`config.mk`:
```
export PLATFORM = ihp-sg13g2
export DESIGN_NAME = addn_seq
export DESIGN_NICKNAME = d
export VERILOG_FILES = /design/src/rtl/addn_pkg.sv /design/src/rtl/add8_rc.sv /design/src/rtl/addn_seq.sv
export SDC_FILE = /design/constraint.sdc
export NUM_CORES = 1
export LEC_CHECK = 0
export ABC_AREA = 1
export BUFFER_PORTS_ARGS = -buffer_cell sg13g2_buf_2
export CAP_MARGIN = 20
export CELL_PAD_IN_SITES_DETAIL_PLACEMENT = 0
export CELL_PAD_IN_SITES_GLOBAL_PLACEMENT = 1
export CORE_ASPECT_RATIO = 1.75
export CORE_MARGIN = 17
export CORE_UTILIZATION = 35
export DETAILED_ROUTE_END_ITERATION = 7
export GPL_TIMING_DRIVEN = 0
export PLACE_DENSITY_LB_ADDON = 0.1
export SYNTH_ARGS = -nofsm -noshare
export SYNTH_HDL_FRONTEND = slang
export SYNTH_SLANG_ARGS = --single-unit
export TNS_END_PERCENT = 50
```
`constraint.sdc`:
```
create_clock -name clk -period 2.05 [get_ports clk]
set_clock_uncertainty 0.2 [all_clocks]
set_input_delay 0.41 -clock clk [delete_from_list [all_inputs] [get_ports clk]]
set_output_delay 0.41 -clock clk [all_outputs]
set_load 0.02 [all_outputs]
```
`src/rtl/addn_pkg.sv`:
```
// Shared types and constants for the byte-serial multi-byte adder sequencer.
package addn_pkg;

    typedef enum logic [1:0] {
        IDLE  = 2'd0,
        RUN   = 2'd1,
        FLUSH = 2'd2
    } addn_state_t;

    localparam int ADDN_BYTE_W = 8;
    localparam int ADDN_LEN_W  = 4;

endpackage

```
`src/rtl/add8_rc.sv`:
```
// Combinational 8-bit ripple-carry adder used as the shared byte datapath.
module add8_rc
    import addn_pkg::*;
(
    input  logic [ADDN_BYTE_W-1:0] A,
    input  logic [ADDN_BYTE_W-1:0] B,
    input  logic                   Cin,
    output logic [ADDN_BYTE_W-1:0] S,
    output logic                   Cout
);

    logic [ADDN_BYTE_W:0] carry;

    assign carry[0] = Cin;

    // One full adder per bit, carry rippling from bit 0 upward.
    for (genvar i = 0; i < ADDN_BYTE_W; i++) begin : g_fa
        assign S[i]         = A[i] ^ B[i] ^ carry[i];
        assign carry[i + 1] = (A[i] & B[i]) | (carry[i] & (A[i] ^ B[i]));
    end

    assign Cout = carry[ADDN_BYTE_W];

endmodule

```
`src/rtl/addn_seq.sv`:
```
// Byte-serial multi-byte adder sequencer: operand bytes arrive LSB-first,
// one shared 8-bit adder is reused per byte and the carry is chained
// through a register. Defining ADDN_SUB_EN adds a 'sub' port that turns
// the operation into A - B (A + ~B + 1); cout=1 then means no borrow.
module addn_seq
    import addn_pkg::*;
#(
    parameter int LEN_W = ADDN_LEN_W
) (
    input  logic                   clk,
    input  logic                   rst_n,
    input  logic                   start,
    input  logic [LEN_W-1:0]       len,
`ifdef ADDN_SUB_EN
    input  logic                   sub,
`endif
    input  logic                   in_valid,
    output logic                   in_ready,
    input  logic [ADDN_BYTE_W-1:0] a_byte,
    input  logic [ADDN_BYTE_W-1:0] b_byte,
    output logic                   out_valid,
    input  logic                   out_ready,
    output logic [ADDN_BYTE_W-1:0] sum_byte,
    output logic                   out_last,
    output logic                   busy,
    output logic                   done,
    output logic                   cout
);

    addn_state_t            state_q, state_d;
    logic [LEN_W-1:0]       len_q, len_d;
    logic [LEN_W-1:0]       cnt_q, cnt_d;
    logic                   carry_q, carry_d;
    logic [ADDN_BYTE_W-1:0] sum_q, sum_d;
    logic                   out_valid_q, out_valid_d;
    logic                   out_last_q, out_last_d;
    logic                   cout_q, cout_d;
    logic                   done_q, done_d;

    logic [ADDN_BYTE_W-1:0] add_b;
    logic [ADDN_BYTE_W-1:0] add_s;
    logic                   add_cout;
    logic                   carry_init;
    logic                   xfer;
    logic                   consumed;

`ifdef ADDN_SUB_EN
    logic                   sub_q, sub_d;
    assign add_b      = sub_q ? ~b_byte : b_byte;
    assign carry_init = sub;
`else
    assign add_b      = b_byte;
    assign carry_init = 1'b0;
`endif

    add8_rc u_add8_rc (
        .A    (a_byte),
        .B    (add_b),
        .Cin  (carry_q),
        .S    (add_s),
        .Cout (add_cout)
    );

    assign in_ready  = (state_q == RUN) && (!out_valid_q || out_ready);
    assign xfer      = in_valid && in_ready;
    assign consumed  = out_valid_q && out_ready;

    assign out_valid = out_valid_q;
    assign sum_byte  = sum_q;
    assign out_last  = out_last_q;
    assign busy      = (state_q != IDLE);
    assign done      = done_q;
    assign cout      = cout_q;

    // Next-state logic: sequencing, carry chaining and output register loading.
    always_comb begin
        state_d     = state_q;
        len_d       = len_q;
        cnt_d       = cnt_q;
        carry_d     = carry_q;
        sum_d       = sum_q;
        out_valid_d = out_valid_q;
        out_last_d  = out_last_q;
        cout_d      = cout_q;
        done_d      = 1'b0;
`ifdef ADDN_SUB_EN
        sub_d       = sub_q;
`endif
        case (state_q)
            IDLE: begin
                if (start) begin
                    state_d = RUN;
                    len_d   = len;
                    cnt_d   = '0;
                    carry_d = carry_init;
                    cout_d  = 1'b0;
`ifdef ADDN_SUB_EN
                    sub_d   = sub;
`endif
                end
            end
            RUN: begin
                if (xfer) begin
                    sum_d       = add_s;
                    carry_d     = add_cout;
                    out_valid_d = 1'b1;
                    if (cnt_q == len_q) begin
                        out_last_d = 1'b1;
                        cout_d     = add_cout;
                        state_d    = FLUSH;
                    end else begin
                        cnt_d = cnt_q + 1'b1;
                    end
                end else if (consumed) begin
                    out_valid_d = 1'b0;
                end
            end
            FLUSH: begin
                if (consumed) begin
                    out_valid_d = 1'b0;
                    out_last_d  = 1'b0;
                    done_d      = 1'b1;
                    state_d     = IDLE;
                end
            end
            default: begin
                state_d = IDLE;
            end
        endcase
    end

    // State and datapath registers with synchronous active-low reset.
    always_ff @(posedge clk) begin
        if (!rst_n) begin
            state_q     <= IDLE;
            len_q       <= '0;
            cnt_q       <= '0;
            carry_q     <= 1'b0;
            sum_q       <= '0;
            out_valid_q <= 1'b0;
            out_last_q  <= 1'b0;
            cout_q      <= 1'b0;
            done_q      <= 1'b0;
`ifdef ADDN_SUB_EN
            sub_q       <= 1'b0;
`endif
        end else begin
            state_q     <= state_d;
            len_q       <= len_d;
            cnt_q       <= cnt_d;
            carry_q     <= carry_d;
            sum_q       <= sum_d;
            out_valid_q <= out_valid_d;
            out_last_q  <= out_last_d;
            cout_q      <= cout_d;
            done_q      <= done_d;
`ifdef ADDN_SUB_EN
            sub_q       <= sub_d;
`endif
        end
    end

endmodule

```
==> results of run 1 <==
cell type report:
type | instances | area, um^2
fill | 423 | 3530
sequential | 23 | 1130
multi-input combinational | 112 | 1080
timing repair buffer | 41 | 367
tie | 23 | 167
inverter | 23 | 134
clock buffer | 5 | 72.6
buffer | 2 | 14.5
clock inverter | 1 | 5.44
logic make-up after synthesis:
logic type,Yosys count
and+or+nand+nor,54
AOI/OAI and AO/OA,39
buffers and inverters,25
DFF,23
xor gates and xnor gates,19
other,1
critical path: stages:
cell	delay (ns)
buf_2	0.06
nor2_1	0.09
o21ai_1	0.11
nand2_1	0.05
nand2_1	0.07
nand2_1	0.04
nand2_1	0.07
nand2_1	0.05
nand2_2	0.05
nand2_1	0.04
nand2_1	0.08
nand2_1	0.04
nand2_1	0.08
nand2_1	0.06
nand2_2	0.06
nand2_1	0.04
nand2_1	0.07
nand3_1	0.05
a21oi_1	0.06
routing by layer:
layer / vias up / share of wire / global-route usage
Metal2: 454 / 0.61 / 0.145
Metal1: 651 / - / -
Metal4: 0 / 0.014 / 0
Metal3: 9 / 0.37 / 0.0682
Metal5: - / 0 / 0
path summary, 6_finish.rpt:
kind	cells after the start	start	slack [ns]	end
worst min-delay path	2	out_last	0.09	out_last
worst min register to register	2	out_last	0.09	out_last
worst max register to register	15	state_q[0]	0.36	cnt_q[3]
worst max-delay path	19	a_byte[0]	0.33	carry_q
cells in the final DEF, fill, tap and decap left out:
cell type  netlist  layout
buf_2            0      38
nand2_1         23      23
dfrbpq_1        23      23
tiehi            1      23
inv_1           18      19
a21oi_1         19      19
o21ai_1         17      17
nor2_1          13      13
xor2_1          11      11
xnor2_1          8       8
nand2_2          6       6
inv_2            5       5
buf_1            2       5
buf_4            0       5
nand3_1          4       4
nor3_1           4       4
nor2_2           2       2
nor4_1           1       1
a22oi_1          1       1
a221oi_1         1       1
nor2b_1          1       1
a21o_1           1       1
flip-flops by register name, indices dropped and copies added, names as in the netlist:
name / flops
done: 1
out_valid: 1
cout: 1
sum_byte: 8
cnt_q: 4
carry_q: 1
out_last: 1
state_q: 2
len_q: 4
report_power, final:
group / internal [mW] / switching [mW]
registers: 0.655 / 0.0156
logic: 0.0753 / 0.114
clock network: 0.0915 / 0.0999
total: 0.822 / 0.229
==> run metrics, run 1 <==
clock-pin slew on the worst setup and hold paths=0.05 ns; post-synth top area cell=dfrbpq_1; Simple-Gate Fraction of Synth Area=0.186; setup bufs post-CTS=0; largest net degree at the start of global routing=9; Yosys reg bits=23; setup_tns=0 ns; power consumption=1.05 mW; DP Worst Slack=0.102 ns; clk buf depth=2; Hold Vio Cnt, Final=0; Seq/Total Area, Yosys=0.477; Crit Path Max Fanout=2; Distinct cells, synth=20; H-tree depth=2; leak pwr=228 nW; DR pass1 iterations=4; Root Driver=buf_4; Slew Viols, Final=0; die width=96.1 um; max cap viols=0; Tapcell Cnt=0; Metal3 WL=1.68 mm; status=complete, no violations; antenna-violating nets left=0; Hold Buf Count CTS=0; Clock Latency Late Sink=0.19 ns; CTS Buf Count=5; xor and xnor fraction of the mapped netlist area=0.117; IO Count=39; core area=6500 um^2; initial antenna violation count=0; DPL Wire Length=3.75 mm; number of remaining DRC errors=0; share of the clock period used by the worst path=0.837; die area=13,700 um^2; total global-route track usage=0.0505; fmax=583 MHz; Ant. Diodes=0; Metal4 routed WL=61 um; vias in the first global route=1,178; 1st-iter DRT viols=74; top cells by area, synth=dfrbpq_1 (48%), a21oi_1 (7.3%), nand2_1 (7.1%); mux contribution to synthesized area=0; Compound-Gate Fraction of Synth Area=0.154; Worst VDD drop=3520 uV; CTS Sinks=23; PD cells=354 nW/um^2; Critical Path AT=1.59 ns; Row Count=28; Finished Layout Cells=230; largest family of logic cells by synthesized area=simple AND/OR/NAND/NOR gates; Most used DFF post-synth=dfrbpq_1; syn_area_per_cell=14.7 um^2; RSZ-0062 raised after global routing=false; Area after DPL=2890 um^2; relative slew slack=0.868; crit start category=input port; post-CTS sizing=0; Die Y=143 um; final WL=4.49 mm; hold_ws=0.0891 ns; top-area cell type share of the netlist area=0.477; Port Buffers=38; WL per Instance=19.5 um; Metal2 wire length=2.75 mm; Core Util, Final=0.456; fraction of layout cells with a size suffix above 1=0.243; worst-margin pin slew=0.332 ns; Worst Setup End Kind=flop; slack of the critical path=0.335 ns; Total Nets Final=256; post-route cell area=2970 um^2; via count=1,114; CTS tree=done; minimum clock period=1.72 ns; Yosys Warn Count=1; P&R area growth vs syn=25.6%; Inst Count DP=224; GR Overflow Total=0; vias per cell=4.84; HP Class=reg2reg; Critical Path RT=1.92 ns; Synth Instances=161; mapped cell area=2360 um^2; Placer Congestion=0.508; max-fanout violation count=0; first-pass GRT wire length=7.37 mm; Final setup viols=0; Crit Path Category=in2reg; synth cell count leaders=dfrbpq_1 (23), nand2_1 (23), a21oi_1 (19); initial core utilization=0.364
No activity file was read; power rests on OpenSTA's default activity.
==> run 2: changes to the inputs <==
clock period = 1.6 ns   (was 2.05 ns; I/O delays follow)
==> run 2 against run 1 <==
  * Final cell count rose by 6.1%
  * Critical endpoint unchanged
  * Clock power up 29%
  * Sequential power rose by 28%
  * Non-clock buffer count rose by 14
  * Setup slack worse by 0.23 ns
  * Core utilization grew 2.3 points
  * Count of clock-buffer cells in the layout did not move
  * Via count increased by 5.6%
  * Largest cell class unchanged
  * Highest routed layer unchanged
  * First-iteration DRC count increased by 4.1%
  * Wire length rose by 5.3%
  * Die area stayed put
==> run metrics, run 2 (synthesis results as in run 1) <==
DPL Wire Length=3.75 mm; initial antenna violation count=0; RSZ-0062 raised after global routing=true; power consumption=1.38 mW; hold_ws=0.0874 ns; Slew Viols, Final=0; first-pass GRT wire length=7.52 mm; CTS Sinks=23; worst-margin pin slew=0.333 ns; FF-to-FF End=carry_q; H-tree depth=2; commonest non-fill, non-tap cells in the layout=buf_2 (38), tiehi (23), dfrbpq_1 (21); setup_tns=0 ns; post-route cell area=3120 um^2; initial core utilization=0.364; crit path capture=carry_q; total global-route track usage=0.0516; Crit Path Max Fanout=2; Finished Layout Cells=244; most used cell, CP=nand2_2; Inst Count DP=224; slack of the critical path=0.107 ns; Core Util, Final=0.479; 1st-iter DRT viols=77; Die Y=143 um; crit start category=input port; fraction of layout cells with a size suffix above 1=0.291; die area=13,700 um^2; vias per cell=4.82; Root Driver=buf_4; status=complete, no violations; max-fanout violation count=0; cells along the critical path=buf_2 -> nor2_1 -> o21ai_1 -> nand2_1 -> nand2_2 -> nand2_2 -> nand2_2 -> nand2_2 -> nand2_2 -> nand2_2 -> nand2_2 -> nand2_2 -> nand2_2 -> nand2_2 -> nand2_2 -> nand2_2 -> nand2_2 -> nand3_1 -> a21oi_1; Row Count=28; Critical Path AT=1.36 ns; CTS tree=done; Worst VDD drop=4830 uV; largest net degree at the start of global routing=9; clk buf depth=2; DP Worst Slack=-0.258 ns; PD cells=442 nW/um^2; HP Class=reg2reg; Tapcell Cnt=0; Crit path largest cell delay=0.11 ns; fillers=420; FF-to-FF Start=carry_q; fmax=670 MHz; via count=1,176; Critical Path RT=1.47 ns; WL per Instance=19.4 um; Metal3 WL=1.68 mm; Port Buffers=38; DR pass1 iterations=4; number of remaining DRC errors=0; Hold Vio Cnt, Final=0; P&R area growth vs syn=31.8%; Placer Congestion=0.508; Final setup viols=0; reg2reg setup slack=0.11 ns; max FFs per register=8; minimum clock period=1.49 ns; clock-pin slew on the worst setup and hold paths=0.05 ns; Crit Path Category=in2reg; die width=96.1 um; commonest non-fill, non-tap cell in the layout=buf_2; Worst Setup End Kind=flop; relative slew slack=0.867; core area=6500 um^2; antenna-violating nets left=0; final WL=4.73 mm; Metal2 wire length=2.95 mm; Reg2Reg Depth=18; max cap viols=0; leak pwr=221 nW; Hold Buf Count CTS=0; Ant. Diodes=0; Area after DPL=2890 um^2; vias in the first global route=1,206; CTS Buf Count=5; Crit. Startpoint=a_byte[0]; Clock Latency Late Sink=0.19 ns; DR top layer=Metal4; share of the clock period used by the worst path=0.933; Slowest cell on crit path=o21ai_1; Total Nets Final=270; IO Count=39; Metal4 routed WL=92 um; GR Overflow Total=0
## run 2: cell count changes in the layout (fill, tap and decap cells not counted), sizes merged
cell / previous run / this run
buf: 48 / 62
## run 2: worst max-delay path: cells and delay by family
| kind | cells | cell delay, ns |
|---|---|---|
| simple gates | 16 | 0.80 |
| compound gates | 2 | 0.18 |
| buf+inv | 1 | 0.06 |
## run 2: worst min-delay path by stage
stage,from,cells past startpoint,end,slack (ns)
2_1_floorplan,cnt_q[0],2,cnt_q[0],0.09
3_3_place_gp,out_last,2,out_last,0.07
3_5_place_dp,out_last,2,out_last,0.08
4_1_cts,len[2],3,len_q[2],0.09
5_1_grt,len[1],3,len_q[1],0.09
6_report,out_last,2,out_last,0.09
## run 2: final cells by class
| type | count | area [um^2] | area share |
|---|---|---|---|
| Tie cell | 23 | 167 | 0.0536 |
| Timing Repair Buffer | 55 | 468 | 0.150 |
| Clock inverter | 1 | 5.44 | 0.00175 |
| Sequential cell | 23 | 1130 | 0.363 |
| Inverter | 23 | 138 | 0.0442 |
| Multi-Input combinational cell | 112 | 1120 | 0.360 |
| Clock buffer | 5 | 72.6 | 0.0233 |
| Buffer | 2 | 14.5 | 0.00466 |
## run 2: timing repair
item,4_1_cts,5_1_grt
gates resized for setup,10,5
pin swaps,5,9
setup buffers,3,11
endpoints found under the setup margin,6,7
## run 2: routing by layer
| metal | track usage | up-vias |
|---|---|---|
| Metal1 | - | 685 |
| Metal5 | 0 | - |
| Metal3 | 0.0684 | 16 |
| Metal2 | 0.150 | 475 |
| Metal4 | 0 | 0 |
## run 2: where the power goes
part / total [mW] / switching, mW / internal, mW
clock: 0.247 / 0.130 / 0.117
combinational: 0.270 / 0.158 / 0.112
sequential: 0.860 / 0.0191 / 0.841
==> run 3: changes to the inputs <==
CAP_MARGIN = unset   (was 20)
CORE_ASPECT_RATIO = unset   (was 1.75)
CORE_UTILIZATION = 40   (was 35)
==> run 3 against run 2 <==
  * Cell area rose by 0.81%
  * Combinational power increased by 3%
  * Final cell count is 1.2% higher
  * Clock power down 3%
  * Global-route usage grew 0.25 points
  * Setup slack got worse by 0.062 ns
  * Sequential share of layout area shrank 0.29 points
  * Critical path type is now reg2reg
  * Largest power group unchanged
==> run metrics, run 3 (synthesis results as in run 1) <==
Crit Path Category=reg2reg; RSZ-0062 raised after global routing=true; P&R area growth vs syn=32.9%; DR pass1 iterations=4; Metal4 routed WL=132 um; FF-to-FF End=cnt_q[3]; max FFs per register=8; Inst Count DP=224; Crit. Startpoint=state_q[0]; Slew Viols, Final=0; Critical Path RT=1.47 ns; Root Driver=buf_4; core area=5480 um^2; CTS Sinks=23; fmax=643 MHz; Total Nets Final=273; largest net degree at the start of global routing=9; crit path capture=cnt_q[3]; initial core utilization=0.431; DPL Wire Length=3.58 mm; leak pwr=156 nW; vias per cell=5.01; cell depth of the worst min-delay path=3; Metal3 WL=1.89 mm; CP bufs+invs=5; Worst Setup End Kind=flop; fillers=337; commonest non-fill, non-tap cells in the layout=buf_2 (39), tiehi (23), buf_1 (21), dfrbpq_1 (21), a21oi_1 (19); Clock Latency Late Sink=0.19 ns; final WL=4.56 mm; die area=12,300 um^2; Crit path largest cell delay=0.20 ns; IO Count=39; Tapcell Cnt=0; Ant. Diodes=0; crit start category=flop; worst-margin pin slew=0.289 ns; max-fanout violation count=0; Critical Path AT=1.43 ns; CP Depth=15; antenna-violating nets left=0; die width=111 um; CP delay by family, top=simple AND/OR/NAND/NOR gates; HP Class=in2reg; Core Util, Final=0.573; most used cell, CP=inv_2; clk buf depth=2; WL per Instance=18.5 um; reg2reg setup slack=0.04 ns; H-tree depth=2; fraction of layout cells with a size suffix above 1=0.291; 1st-iter DRT viols=51; minimum clock period=1.56 ns; Metal2 wire length=2.51 mm; total global-route track usage=0.0541; Port Buffers=38; Crit Path Max Fanout=5; GR Overflow Total=0; number of remaining DRC errors=0; Worst VDD drop=6270 uV; share of the clock period used by the worst path=0.972; cells along the critical path=inv_2 -> nor2_2 -> inv_2 -> nor2_2 -> nand2_2 -> a22oi_1 -> nand2_2 -> inv_2 -> nand3_1 -> inv_2 -> nand2_2 -> inv_2 -> nand2_2 -> o21ai_1 -> a21oi_1; relative slew slack=0.885; Hold Vio Cnt, Final=0; CTS Buf Count=5; Placer Congestion=0.480; Finished Layout Cells=247; Row Count=19; Die Y=111 um; first-pass GRT wire length=7.44 mm; CTS tree=done; clock-pin slew on the worst setup and hold paths=0.05 ns; PD cells=438 nW/um^2; Slowest cell on crit path=dfrbpq_2; initial antenna violation count=0; FF-to-FF Start=state_q[0]; via count=1,238; vias in the first global route=1,281; status=complete, no violations; max cap viols=0; commonest non-fill, non-tap cell in the layout=buf_2; Final setup viols=0; Reg2Reg Depth=15
run 3: metal layers:
| layer | up-vias | global-route usage | share of wire |
|---|---|---|---|
| Metal4 | 2 | 0.000782 | 0.029 |
| Metal5 | - | 0 | 0.0066 |
| Metal3 | 34 | 0.0825 | 0.41 |
| Metal2 | 517 | 0.141 | 0.55 |
| Metal1 | 685 | - | - |
run 3: layout make-up:
| type | count | area [um^2] | area share |
|---|---|---|---|
| flip-flops and latches | 23 | 1130 | 0.360 |
| multi-input cells | 112 | 1120 | 0.358 |
| repair buffers | 58 | 492 | 0.156 |
| tie cells | 23 | 167 | 0.0531 |
| inverters | 23 | 136 | 0.0433 |
| clock buffers | 5 | 72.6 | 0.0231 |
| plain buffers | 2 | 14.5 | 0.00462 |
| clock inverters | 1 | 5.44 | 0.00173 |
run 3: how the worst min path moves through the flow:
stage / start / to
floorplan: cnt_q[0] / cnt_q[0]
global placement: out_last / out_last
detailed placement: out_last / out_last
CTS: len[3] / len_q[3]
global route: len[1] / len_q[1]
finish: len[3] / len_q[3]
run 3: worst register-to-register path: stages (launching register included):
cell and delay, ns:
dfrbpq_2 0.20, inv_2 0.04, nor2_2 0.11, inv_2 0.05, nor2_2 0.06, nand2_2 0.07, a22oi_1 0.13, nand2_2 0.10
inv_2 0.04, nand3_1 0.08, inv_2 0.06, nand2_2 0.05, inv_2 0.04, nand2_2 0.06, o21ai_1 0.10, a21oi_1 0.05
run 3: stage by stage:
step | hold slack [ns] | power [mW] | TNS (ns) | worst slack (ns) | cell area, um^2
final | 0.0912 | 1.38 | 0 | 0.0449 | 3140
after global routing | 0.0872 | 1.45 | -0.102 | -0.0550 | 3140
after CTS | 0.0893 | 1.36 | -0.00956 | -0.00956 | 3010
after detailed placement | 0.0804 | 1.11 | -0.882 | -0.256 | 2890
after global placement | 0.0745 | 1.10 | -0.651 | -0.212 | 2870
after floorplan | 0.0898 | 1.02 | 0 | 0.00154 | 2520
run 3: report_power, final:
part | switching [mW] | internal, mW
logic | 0.160 | 0.117
registers | 0.0191 | 0.841
clock network | 0.122 | 0.117
run 3: what timing repair did:
action / in CTS / in global routing
setup buffers: 2 / 15
hold buffers: 0 / 0
resized for setup: 7 / 9
setup endpoints to repair: 5 / 11
pin swaps: 3 / 8
